### src/rtl/hazard_ctrl.sv
// Pipeline hazard/stall controller: load-use and branch-operand stalls, memory freeze, watchdog.
// Optional statistics counters are built when HAZARD_CTRL_STAT_EN is defined.
module hazard_ctrl #(
    parameter int MEM_TIMEOUT = 16
) (
    input  logic        clock,
    input  logic        reset,
    input  logic [4:0]  id_rs,
    input  logic [4:0]  id_rt,
    input  logic        id_uses_rs,
    input  logic        id_uses_rt,
    input  logic        id_is_branch,
    input  logic        id_branch_taken,
    input  logic        exe_reg_write,
    input  logic [4:0]  exe_num_write,
    input  logic        exe_is_load,
    input  logic        mem_req,
    input  logic        mem_ready,
    output logic        pc_en,
    output logic        if2id_en,
    output logic        id2exe_en,
    output logic        exe2mem_en,
    output logic        if2id_flush,
    output logic        id2exe_flush,
    output logic        mem2wb_flush,
    output logic        mem_err,
    output logic [1:0]  state,
    output logic [31:0] stall_count,
    output logic [31:0] flush_count
);
    typedef enum logic [1:0] {RUN = 2'd0, BR_WAIT = 2'd1, MEM_WAIT = 2'd2} state_t;

    localparam logic [7:0] WD_LAST = 8'(MEM_TIMEOUT - 1);

    state_t     state_q, state_d;
    logic       ret_br_q, ret_br_d;
    logic [7:0] wd_cnt_q, wd_cnt_d;
    logic       mem_err_q, mem_err_d;

    logic match, lu_hz, br_hz, br_on_load;
    logic freeze_raw, expired, freeze;

    assign match = exe_reg_write && (exe_num_write != 5'd0) &&
                   ((exe_num_write == id_rs && id_uses_rs) ||
                    (exe_num_write == id_rt && id_uses_rt));
    assign lu_hz      = exe_is_load && match;
    assign br_hz      = id_is_branch && match && !exe_is_load;
    assign br_on_load = id_is_branch && exe_is_load && match;

    // Watchdog fires only when it actually cuts short a freeze that would otherwise hold.
    assign freeze_raw = mem_req && !mem_ready;
    assign expired    = freeze_raw && (state_q == MEM_WAIT) && (wd_cnt_q == WD_LAST);
    assign freeze     = freeze_raw && !expired;

    always_comb begin
        pc_en        = 1'b1;
        if2id_en     = 1'b1;
        id2exe_en    = 1'b1;
        exe2mem_en   = 1'b1;
        if2id_flush  = 1'b0;
        id2exe_flush = 1'b0;
        mem2wb_flush = 1'b0;
        if (!reset) begin
            pc_en        = 1'b0;
            if2id_en     = 1'b0;
            id2exe_en    = 1'b0;
            exe2mem_en   = 1'b0;
            if2id_flush  = 1'b1;
            id2exe_flush = 1'b1;
            mem2wb_flush = 1'b1;
        end else if (freeze) begin
            pc_en        = 1'b0;
            if2id_en     = 1'b0;
            id2exe_en    = 1'b0;
            exe2mem_en   = 1'b0;
            mem2wb_flush = 1'b1;
        end else if (state_q == BR_WAIT || lu_hz || br_hz) begin
            // Branch outcome is not trusted while stalled, so no IF/ID flush here.
            pc_en        = 1'b0;
            if2id_en     = 1'b0;
            id2exe_flush = 1'b1;
        end else if (id_branch_taken) begin
            if2id_flush  = 1'b1;
        end
    end

    always_comb begin
        state_d   = state_q;
        ret_br_d  = ret_br_q;
        wd_cnt_d  = freeze ? wd_cnt_q + 8'd1 : 8'd0;
        mem_err_d = mem_err_q | expired;
        if (freeze) begin
            state_d = MEM_WAIT;
            if (state_q != MEM_WAIT) ret_br_d = (state_q == BR_WAIT);
        end else begin
            case (state_q)
                RUN:      if (br_on_load) state_d = BR_WAIT;
                BR_WAIT:  state_d = RUN;
                MEM_WAIT: state_d = ret_br_q ? BR_WAIT : RUN;
                default:  state_d = RUN;
            endcase
        end
    end

    always_ff @(posedge clock or negedge reset) begin
        if (!reset) begin
            state_q   <= RUN;
            ret_br_q  <= 1'b0;
            wd_cnt_q  <= 8'd0;
            mem_err_q <= 1'b0;
        end else begin
            state_q   <= state_d;
            ret_br_q  <= ret_br_d;
            wd_cnt_q  <= wd_cnt_d;
            mem_err_q <= mem_err_d;
        end
    end

    assign state   = state_q;
    assign mem_err = mem_err_q;

`ifdef HAZARD_CTRL_STAT_EN
    logic [31:0] stall_count_q, stall_count_d;
    logic [31:0] flush_count_q, flush_count_d;

    always_comb begin
        stall_count_d = stall_count_q + {31'd0, !pc_en};
        flush_count_d = flush_count_q + {31'd0, if2id_flush};
    end

    always_ff @(posedge clock or negedge reset) begin
        if (!reset) begin
            stall_count_q <= 32'd0;
            flush_count_q <= 32'd0;
        end else begin
            stall_count_q <= stall_count_d;
            flush_count_q <= flush_count_d;
        end
    end

    assign stall_count = stall_count_q;
    assign flush_count = flush_count_q;
`else
    assign stall_count = 32'd0;
    assign flush_count = 32'd0;
`endif

endmodule

### config.mk
export PLATFORM = ihp-sg13g2
export DESIGN_NAME = hazard_ctrl
export DESIGN_NICKNAME = d
export VERILOG_FILES = /design/src/rtl/hazard_ctrl.sv
export SDC_FILE = /design/constraint.sdc
export NUM_CORES = 1
export LEC_CHECK = 0
export BUFFER_PORTS_ARGS = -buffer_cell sg13g2_buf_4
export CAP_MARGIN = 30
export CORE_MARGIN = 20
export CORE_UTILIZATION = 42
export CTS_BUF_LIST = sg13g2_buf_4 sg13g2_buf_8
export DETAILED_ROUTE_END_ITERATION = 7
export PLACE_DENSITY_LB_ADDON = 0.3
export REMOVE_ABC_BUFFERS = 1
export SYNTH_ARGS = -nofsm -noshare
export SYNTH_HDL_FRONTEND = slang
export SYNTH_SLANG_ARGS = --single-unit
### constraint.sdc
create_clock -name clock -period 1.4 [get_ports clock]
set_clock_uncertainty 0.1 [all_clocks]
set_input_delay 0.07 -clock clock [delete_from_list [all_inputs] [get_ports clock]]
set_output_delay 0.07 -clock clock [all_outputs]
set_load 0.05 [all_outputs]
==> results by group, run 1 <==
Critical path
  • Crit-path max cell delay: 0.21 ns
  • Kind of cell adding the most delay to the critical path: simple AND/OR/NAND/NOR gates
  • Critical setup path kind: flop to output pin
  • CP Max Fanout: 5
  • Worst setup SP type: flop
  • Crit end category: output pin
  • Critical path's slowest cell: dfrbpq_2
  • Critical Path RT: 1.23 ns
  • Critical Path AT: 1.16 ns
  • CP cell instances: and4_2 > and3_1 > or2_2 > nand2_2 > nor2_2 > buf_8
  • CP Buf/Inv Count: 1

GRT
  • Maximum number of pins on one net before global-route repair: 8
  • Vias in the first global route: 850
  • Initial antenna violation count: 0
  • Total global routing overflow: 0
  • GRT Util Overall: 0.0584
  • First-pass GRT wire length: 6580 um

Placement
  • PortBufs: 34
  • Post-DP HPWL: 4100 um
  • Placed Area: 2270 um^2
  • Gpl congestion: 0.636
  • Inst Count DP: 178

Synth
  • Avg Cell Area, Syn: 12.5 um^2
  • Post-synthesis instance total: 146
  • Syn. warnings: 1
  • #FFs+latches synth: 12
  • Syn Std Cell Area: 1830 um^2
  • Post-synth cell types: 26
  • Register area share after synthesis: 0.322
  • Main synth FF type: dfrbpq_1

Pwr
  • PD cells: 391 nW/um^2
  • P_leak: 115 nW
  • Maximum VDD drop: 2.14 mV

CTS
  • Clk pin slew, worst setup/hold paths: 0.04 ns
  • CTS Buffer Depth: 2
  • Hold buffers post-CTS: 0
  • Clock Root Buffer: buf_4
  • H-tree depth: 1
  • TritonCTS clock tree: done
  • CTS Buf Count: 3
  • CTS sink count: 12
  • Worst-Skew Late Latency: 0.17 ns

Routing
  • DRC: 0
  • Metal4 Wirelength: 53 um
  • Initial DRC count: 37
  • Via count: 763
  • DR WL/cell: 25.1 um
  • Final ANT Viol Nets: 0
  • Final wirelength: 4650 um
  • DR WL Metal3: 2170 um
  • Top layer in use: Metal5
  • Vias per inst: 4.12
  • DR pass1 iterations: 4
  • Metal2 Wirelength: 2430 um

Cells and area
  • Non-filler cells, final: 185
  • Ratio of cells with drive above 1 in the final layout: 0.259
  • Post-route cell area: 2380 um^2
  • Fill cell count: 205
  • Antenna diode count: 0
  • Area Overhead vs Synth: 30.4%
  • Net count, final: 212

Floorplanning
  • Die H: 106 um
  • Io pins: 99
  • Starting Density: 0.459
  • Die Wd: 106 um
  • TAP cells: 0
  • CORE AREA: 3980 um^2
  • Die ar.: 11,200 um^2
  • Num rows: 16

Timing
  • Pins over their fanout limit: 0
  • Worst slew margin: 0.914
  • Worst Tran Pin Value: 0.217 ns
  • Fin crit share: 0.947
  • Post-layout minimum cycle time: 1.33 ns
  • Final Setup Violations: 0
  • Hold Fails Final Rpt: 0
  • Fmax: 754 MHz
  • RSZ-0062 raised after global routing: no
  • Fin. max-slew vios: 0

Hold path
  • Worst Hold Class: input pin to flop

Flow run
  • Max-cap violations: 0

Outcome
  • Status: finished clean
[cell usage after synthesis (2+ instances only)]
cell type / count / area share
buf_1: 66 / 0.26
xor2_1: 13 / 0.10
dfrbpq_1: 12 / 0.32
nor2_1: 9 / 0.036
o21ai_1: 5 / 0.025
inv_1: 4 / 0.012
nand2_1: 4 / 0.016
nand2b_1: 4 / 0.020
xnor2_1: 4 / 0.032
a21oi_1: 2 / 0.0099
and2_1: 2 / 0.0099
buf_8: 2 / 0.026
nand2_2: 2 / 0.012
nand3_1: 2 / 0.0099
nor4_2: 2 / 0.024
or2_1: 2 / 0.0099
or4_1: 2 / 0.016
[cell usage in the layout, fill, tap and decap left out]
cell	Yosys	layout
nand2_2	2	2
o21ai_1	5	5
a22oi_1	1	1
nand2_1	4	4
nand2b_1	4	4
a21o_1	1	1
nor4_2	2	3
buf_4	0	35
nor2b_1	1	1
buf_8	2	2
nand4_1	1	1
dfrbpq_2	0	3
nand3_1	2	2
and2_1	2	2
and3_1	1	1
and4_2	1	1
or4_1	2	2
buf_1	66	7
or2_1	2	1
tielo	1	64
nor2_1	9	9
nor2_2	1	1
dfrbpq_1	12	9
or2_2	0	1
xnor2_1	4	4
inv_1	4	4
xor2_1	13	13
a21oi_1	2	2
[path summary, 6_finish.rpt]
path,cells after the start,end,start,slack (ns)
setup / recovery,6,pc_en,wd_cnt_q[0],0.07
hold / removal,4,state[0],id_is_branch,0.05
setup reg to reg,5,wd_cnt_q[7],wd_cnt_q[0],0.33
hold reg to reg,1,wd_cnt_q[0],wd_cnt_q[0],0.19
max in group asynchronous,3,wd_cnt_q[5],reset,0.74
min in group asynchronous,2,wd_cnt_q[0],reset,0.18
[registers in the layout, summed over array words and instances (netlist names)]
signal and count:
state 2, ret_br_q 1, wd_cnt_q 8, mem_err 1
[timing repair]
| item | in CTS | in global routing |
|---|---|---|
| endpoints found under the setup margin | 6 | 5 |
| pin swaps | 1 | 3 |
| gates resized for setup | 2 | 5 |
| setup buffers | 1 | 3 |
[stage by stage]
| stage | utilization | power (mW) | setup TNS (ns) | hold slack, ns | setup WS [ns] |
|---|---|---|---|---|---|
| 2_1_floorplan | - | 0.699 | -0.578 | 0.0670 | -0.142 |
| 3_3_place_gp | 0.572 | 0.769 | 0 | 0.183 | 0.175 |
| 3_5_place_dp | 0.572 | 0.772 | 0 | 0.181 | 0.124 |
| 4_1_cts | 0.585 | 0.921 | 0 | 0.0392 | 0.0114 |
| 5_1_grt | 0.599 | 0.966 | 0 | 0.0707 | 0.00692 |
| 6_report | 0.599 | 0.933 | 0 | 0.0460 | 0.0735 |
[routing by layer]
metal / track usage / vias to the layer above
Metal4: 0 / 2
Metal3: 0.0961 / 17
Metal5: 0 / -
Metal2: 0.144 / 325
Metal1: - / 419
[area by class of cell]
cell class | count | area, um^2 | share of cell area
timing repair buffer | 41 | 562 | 0.236
clock buffer | 3 | 43.5 | 0.0183
sequential | 12 | 593 | 0.249
multi-input combinational | 61 | 697 | 0.292
inverter | 4 | 21.8 | 0.00914
tie | 64 | 464 | 0.195
[report_power, final]
group	switching, mW	internal [mW]	total (mW)
Clock	0.0695	0.0788	0.148
Sequential	0.00318	0.468	0.471
Combinational	0.242	0.0712	0.313
[worst reg2reg max path: stages (launching register included)]
cell      delay, ns
dfrbpq_2       0.21
and4_2         0.21
buf_1          0.09
nand4_1        0.14
xor2_1         0.13
nor2_1         0.06
[cell families (layout without fill, tap and decap cells)]
kind of cell,count (synthesis),after routing,synth area share
compound gates,9,9,0.0476
xor+xnor,17,17,0.135
buf+inv,72,48,0.300
flops,12,12,0.322
other cells,1,64,0.00397
simple gates,35,35,0.192
(Power assumes the default switching activity.)
==> run 2, diff against run 1 <==
==> constraint.sdc (replaced) <==
create_clock -name clock -period 1.4 [get_ports clock]
set_clock_uncertainty 0.1 [all_clocks]
set_input_delay 0.07 -clock clock [delete_from_list [all_inputs] [get_ports clock]]
set_output_delay 0.07 -clock clock [all_outputs]
set_load 0.1 [all_outputs]
==> run 2 against run 1 <==
Compared with the run above:
- design area is 1.8% higher
- combinational power is 62% higher
- clock power hardly changed
==> results by group, run 2 (synthesis gave the netlist of run 1 again) <==
CTS
  • TritonCTS clock tree: done
  • H-tree depth: 1 (unchanged)
  • Clk pin slew, worst setup/hold paths: 0.04 ns (about the same)
  • Hold buffers post-CTS: 0 (unchanged)
  • CTS sink count: 12 (unchanged)
  • Worst-Skew Late Latency: 0.17 ns (about the same)
  • CTS Buffer Depth: 2 (unchanged)
  • Clock Root Buffer: buf_4
  • CTS Buf Count: 3 (unchanged)

Pwr
  • Sw frac: 0.449 (+0.112)
  • PD cells: 465 nW/um^2 (+19%)
  • P_leak: 113 nW (-1.7%)
  • Seq pwr share: 0.419 (-0.086)
  • Clock share of power: 0.132 (-0.027)
  • Maximum VDD drop: 1.98 mV (-7.3%)
  • Combinational share of power: 0.449 (+0.113)
  • Internal power: 0.620 mW (+0.30%)
  • P_sw: 0.506 mW (+61%)

Timing
  • Fin. max-slew vios: 0 (unchanged)
  • Final Setup Violations: 0 (unchanged)
  • Setup_tns: 0 ns (unchanged)
  • Fin crit share: 0.947 (about the same)
  • Post-layout minimum cycle time: 1.33 ns (-0.000972 ns)
  • Worst Tran Pin Value: 0.215 ns (-0.00211 ns)
  • RSZ-0062 raised after global routing: yes
  • Worst slew margin: 0.914 (about the same)
  • Hold WS: 0.00913 ns (-0.0369 ns)
  • Pins over their fanout limit: 0 (unchanged)
  • Hold Fails Final Rpt: 0 (unchanged)
  • Fmax: 754 MHz (about the same)
  • Final WS setup: 0.0745 ns (+0.000972 ns)

Floorplanning
  • CORE AREA: 3980 um^2 (unchanged)
  • Die H: 106 um (unchanged)
  • Num rows: 16 (unchanged)
  • TAP cells: 0 (unchanged)
  • Die ar.: 11,200 um^2 (unchanged)
  • Die Wd: 106 um (unchanged)
  • Io pins: 99 (unchanged)
  • Starting Density: 0.459 (unchanged)

Routing
  • DR WL Metal3: 2190 um (+1.1%)
  • Initial DRC count: 41 (+11%)
  • Final ANT Viol Nets: 0 (unchanged)
  • DRC: 0 (unchanged)
  • DR WL/cell: 25.0 um (-0.39%)
  • DR pass1 iterations: 4 (unchanged)
  • Metal4 Wirelength: 170 um (+220%)
  • Vias per inst: 4.14 (+0.41%)
  • Via count: 791 (+3.7%)
  • Metal2 Wirelength: 2420 um (-0.12%)
  • Final wirelength: 4780 um (+2.8%)

Critical path
  • Worst setup path start: wd_cnt_q[5]
  • Critical Path AT: 1.16 ns (about the same)
  • Worst setup SP type: flop
  • CP Max Fanout: 5 (unchanged)
  • Critical Path RT: 1.23 ns (about the same)
  • Crit end category: output pin
  • CP cell instances: nor4_2 > and3_1 > or2_2 > nand2_2 > o21ai_1 > buf_8
  • Crit-path max cell delay: 0.22 ns (about the same)
  • Critical path's slowest cell: dfrbpq_1
  • Reg2reg start: wd_cnt_q[2]
  • Critical setup path kind: flop to output pin

GRT
  • Total global routing overflow: 0 (unchanged)
  • Initial antenna violation count: 0 (unchanged)
  • GR Util Metal2: 0.140 (-0.00354)
  • GRT Util Overall: 0.0580 (-0.000474)
  • Vias in the first global route: 840 (-1.2%)
  • Metal3 Resource Use GR: 0.0964 (+0.000329)
  • GR peak layer: Metal2
  • Maximum number of pins on one net before global-route repair: 9 (+1)
  • GR Util Metal4: 0.000884 (+0.000884)
  • First-pass GRT wire length: 6470 um (-1.7%)

Outcome
  • Status: finished clean

Placement
  • PortBufs: 34 (unchanged)
  • Post-DP HPWL: 4120 um (+0.43%)
  • Gpl congestion: 0.635 (-0.27%)
  • Pre-CTS WS: 0.0709 ns (-0.0527 ns)
  • Inst Count DP: 177 (-0.56%)

Cells and area
  • Most common cell after layout, fill and taps aside: tielo
  • Max reg flops: 8 (unchanged)
  • Antenna diode count: 0 (unchanged)
  • Area Overhead vs Synth: 32.7%
  • Most flop-heavy register: wd_cnt_q
  • Non-filler cells, final: 191 (+3.2%)
  • Highest-count cells in the layout ignoring fill and taps: tielo (64), buf_4 (36), xor2_1 (13), buf_1 (13), nor2_1 (9)
  • Final Core Density: 0.609 (+0.0105)
  • Ratio of cells with drive above 1 in the final layout: 0.267 (+0.00756)
  • Net count, final: 218 (+2.8%)

Flow run
  • Max-cap violations: 0 (unchanged)

Hold path
  • Worst Hold Class: input pin to async pin
[run 2: path summary, 6_finish.rpt]
path                                     to  slack, ns  cells past startpoint
worst max-delay path            if2id_flush       0.07                      6
worst min register to register      mem_err       0.20                      1
worst max register to register  wd_cnt_q[7]       0.35                      5
max in group asynchronous       wd_cnt_q[3]       0.91                      2
worst min-delay path            wd_cnt_q[4]      0.009                      1
min in group clock                 state[0]       0.04                      4
[run 2: cell type report]
type	count	area, um^2
clock buffers	3	43.5
inverters	4	21.8
tie cells	64	464
repair buffers	47	597
multi-input cells	61	700
flip-flops and latches	12	597
fillers	203	1550
[run 2: timing repair]
action / CTS / global route
resized for setup: 3 / 6
pin swaps: 2 / 4
setup buffers: 3 / 8
endpoints found under the setup margin: 6 / 6
[run 2: per-stage QoR]
step | power (mW) | instance area (um^2)
global placement | 0.961 | 2270
finish | 1.13 | 2420
detailed placement | 0.964 | 2270
floorplan | 0.889 | 1760
global route | 1.16 | 2420
CTS | 1.11 | 2340
[run 2: worst max-delay path: cells and delay by family (launching register included)]
kind / cells / cell delay [ns]
flops: 1 / 0.22
compound gates: 1 / 0.15
buf+inv: 1 / 0.16
simple gates: 4 / 0.47
[run 2: routing by layer]
metal   vias to the layer above  part of all wire
Metal1                      431                 -
Metal2                      337              0.51
Metal3                       23              0.46
Metal4                        0             0.036
Metal5                        -                 0
[run 2: power by group through the flow]
| stage | Clock, mW | Combinational, mW | Sequential [mW] |
|---|---|---|---|
| 2_1_floorplan | 0 | 0.409 | 0.481 |
| 3_5_place_dp | 0 | 0.487 | 0.476 |
| 5_1_grt | 0.166 | 0.522 | 0.471 |
| 6_report | 0.149 | 0.506 | 0.471 |
| 4_1_cts | 0.153 | 0.491 | 0.471 |
| 3_3_place_gp | 0 | 0.485 | 0.476 |
==> run 3, diff against run 2 <==
--- a/config.mk
+++ b/config.mk
@@ -5,10 +5,11 @@
 export SDC_FILE = /design/constraint.sdc
 export NUM_CORES = 1
 export LEC_CHECK = 0
+export ABC_AREA = 1
 export BUFFER_PORTS_ARGS = -buffer_cell sg13g2_buf_4
 export CAP_MARGIN = 30
 export CORE_MARGIN = 20
-export CORE_UTILIZATION = 42
+export CORE_UTILIZATION = 41
 export CTS_BUF_LIST = sg13g2_buf_4 sg13g2_buf_8
 export DETAILED_ROUTE_END_ITERATION = 7
 export PLACE_DENSITY_LB_ADDON = 0.3
==> run 3 against run 2 <==
Compared with the run above:
- combinational power increased by 4.5%
- synthesized cell count increased by 14%
- worst hold slack about the same
- die area increased by 1.2%
- flip-flop and latch count unchanged
- first-iteration DRC count decreased by 22%
- utilization increased by 1.4 points
- synthesized area decreased by 0.50%
- total power increased by 2.5%
- setup slack got worse by 0.0056 ns
==> results by group, run 3 <==
Cells and area
  • Most common cell after layout, fill and taps aside: tielo
  • Antenna diode count: 0 (unchanged)
  • Final Core Density: 0.624 (+0.0142)
  • Highest-count cells in the layout ignoring fill and taps: tielo (64), buf_4 (33), nand2_1 (19)
  • Area Overhead vs Synth: 37.4%
  • Net count, final: 238 (+9.2%)
  • Non-filler cells, final: 211 (+10%)
  • Most flop-heavy register: wd_cnt_q
  • Max reg flops: 8 (unchanged)
  • Ratio of cells with drive above 1 in the final layout: 0.256 (-0.0111)
  • Fill cell count: 212 (+4.4%)

Floorplanning
  • Die ar.: 11,400 um^2 (+1.2%)
  • Starting Density: 0.454 (-0.00559)
  • Num rows: 16 (unchanged)
  • Die Wd: 107 um (+0.60%)
  • TAP cells: 0 (unchanged)
  • CORE AREA: 4010 um^2 (+0.73%)
  • Die H: 107 um (+0.60%)
  • Io pins: 99 (unchanged)

Synth
  • Synth area leader: dfrbpq_1
  • Most common cell in the netlist: buf_1
  • Post-synthesis mux area share: 0 (unchanged)
  • #FFs+latches synth: 12 (unchanged)
  • Synth top area cells: dfrbpq_1 (32%), buf_1 (26%), nand2_1 (8.4%), nor2_1 (6.0%), inv_1 (4.2%)
  • Syn. warnings: 1 (unchanged)
  • Synthesized-area fraction occupied by and/or/nand/nor cells: 0.264 (+0.0728)
  • Post-synthesis instance total: 166 (+14%)
  • Post-synth cell types: 21 (-19%)
  • Main synth FF type: dfrbpq_1
  • Register area share after synthesis: 0.323 (+0.00160)
  • Post-synthesis xor/xnor area fraction: 0.0559 (-0.0792)
  • Syn Std Cell Area: 1820 um^2 (-0.50%)
  • Area share of the largest cell type after synthesis: 0.323 (+0.00160)
  • Avg Cell Area, Syn: 11.0 um^2 (-12%)
  • Post-synth top cells: buf_1 (66), nand2_1 (21), nor2_1 (15)
  • Compound-Gate Fraction of Synth Area: 0.0429 (-0.00473)
  • Largest family of logic cells by synthesized area: buffers and inverters

Critical path
  • R2R cell count: 12 (+7)
  • Critical Path RT: 1.23 ns (about the same)
  • Critical Path AT: 1.16 ns (about the same)
  • Crit end category: output pin
  • CP Max Fanout: 3 (-2)
  • Critical setup path kind: flop to output pin
  • Worst setup SP type: flop

Routing
  • DRC: 0 (unchanged)
  • DR WL/cell: 23.5 um (-6.3%)
  • Initial DRC count: 32 (-22%)
  • Final ANT Viol Nets: 0 (unchanged)
  • Metal4 Wirelength: 12 um (-93%)
  • Vias per inst: 4.09 (-1.1%)
  • Top layer in use: Metal4
  • Metal2 Wirelength: 2660 um (+9.6%)
  • Final wirelength: 4950 um (+3.5%)
  • DR pass1 iterations: 3 (-1)
  • Via count: 864 (+9.2%)
  • DR WL Metal3: 2280 um (+4.2%)

Timing
  • Fin. max-slew vios: 0 (unchanged)
  • Fin crit share: 0.951 (+0.00402)
  • Final Setup Violations: 0 (unchanged)
  • RSZ-0062 raised after global routing: yes
  • Post-layout minimum cycle time: 1.33 ns (+0.00562 ns)
  • Worst Tran Pin Value: 0.216 ns (+0.00129 ns)
  • Pins over their fanout limit: 0 (unchanged)
  • Worst slew margin: 0.914 (about the same)
  • Hold Fails Final Rpt: 0 (unchanged)
  • Fmax: 751 MHz (-0.42%)

GRT
  • Total global routing overflow: 0 (unchanged)
  • First-pass GRT wire length: 7130 um (+10%)
  • Initial antenna violation count: 0 (unchanged)
  • Vias in the first global route: 943 (+12%)
  • GRT Util Overall: 0.0616 (+0.00368)
  • Maximum number of pins on one net before global-route repair: 9 (unchanged)

Pwr
  • P_sw: 0.523 mW (+3.3%)
  • Sw frac: 0.453 (+0.00386)
  • Clock share of power: 0.128 (-0.004)
  • P_leak: 110 nW (-3.1%)
  • Maximum VDD drop: 3.41 mV (+72%)
  • Combinational share of power: 0.458 (+0.009)
  • Seq pwr share: 0.414 (-0.005)
  • PD cells: 462 nW/um^2 (-0.59%)
  • Internal power: 0.631 mW (+1.7%)

CTS
  • Clk pin slew, worst setup/hold paths: 0.04 ns (about the same)
  • Worst-Skew Late Latency: 0.17 ns (about the same)
  • TritonCTS clock tree: done
  • H-tree depth: 1 (unchanged)
  • CTS sink count: 12 (unchanged)
  • CTS Buf Count: 3 (unchanged)
  • CTS Buffer Depth: 2 (unchanged)
  • Clock Root Buffer: buf_4

Placement
  • PortBufs: 34 (unchanged)
  • Inst Count DP: 198 (+12%)
  • Gpl congestion: 0.597 (-5.9%)
  • Post-DP HPWL: 4290 um (+4.3%)

Flow run
  • Max-cap violations: 0 (unchanged)

Outcome
  • Status: finished clean

Hold path
  • Worst Hold Class: input pin to async pin
==> run 3: worst paths after layout <==
| check | start | to | slack, ns |
|---|---|---|---|
| max | wd_cnt_q[1] | if2id_flush | 0.07 |
| max in group asynchronous | reset | wd_cnt_q[5] | 0.91 |
| min in group clock | mem_ready | wd_cnt_q[3] | 0.06 |
| min | reset | mem_err | 0.009 |
| min reg2reg | mem_err | mem_err | 0.19 |
| max reg2reg | wd_cnt_q[1] | wd_cnt_q[7] | 0.23 |
==> run 3: power by group through the flow <==
stage / combinational [mW] / sequential, mW / clock, mW
6_report: 0.529 / 0.477 / 0.148
5_1_grt: 0.546 / 0.477 / 0.164
4_1_cts: 0.514 / 0.476 / 0.151
3_5_place_dp: 0.501 / 0.482 / 0
3_3_place_gp: 0.498 / 0.482 / 0
2_1_floorplan: 0.416 / 0.491 / 0
==> run 3: timing repair <==
item / 4_1_cts / 5_1_grt
endpoints found under the hold margin: 1 / 0
setup buffers: 2 / 6
endpoints found under the setup margin: 4 / 7
pin swaps: 3 / 5
resized for setup: 5 / 8
hold buffers: 2 / 0
==> run 3: worst max-delay path: stages (launching register included) <==
cell and delay [ns]:
dfrbpq_2 0.20, nand2_2 0.05, inv_2 0.03, nand2_2 0.05
nor2b_2 0.06, nand3_1 0.15, a21oi_2 0.13, nand4_1 0.14
nand2_2 0.06, buf_8 0.11
==> run 3: area by class of cell <==
type                            instances  area [um^2]  area share
Clock buffer                            3         43.5      0.0174
Inverter                               15         88.9      0.0356
Multi-Input combinational cell         72          682       0.273
Sequential cell                        12          591       0.237
Tie cell                               64          464       0.186
Timing Repair Buffer                   45          628       0.251
==> run 3: per-layer routing <==
metal | vias up | track usage
Metal5 | - | 0
Metal4 | 0 | 0
Metal3 | 2 | 0.0987
Metal2 | 378 | 0.155
Metal1 | 484 | -
==> run 3: logic make-up (layout without fill, tap and decap cells) <==
group                  Yosys count  in the layout
AO/OA/AOI/OAI                    8              8
XOR/XNOR                         7              7
buffers and inverters           81             63
flip-flops                      12             12
other                            1             64
AND/OR/NAND/NOR                 57             57
==> run 3: through the flow <==
step	area, um^2	hold WS, ns	setup TNS [ns]	power [mW]	setup slack (ns)
after detailed placement	2300	0.162	0	0.983	0.105
after global routing	2500	0.000103	-0.0163	1.19	-0.0163
after global placement	2300	0.154	0	0.980	0.150
after floorplan	1800	0.0670	-7.46	0.907	-2.36
after CTS	2430	0.00167	0	1.14	0.00215
final	2500	0.00877	0	1.15	0.0689
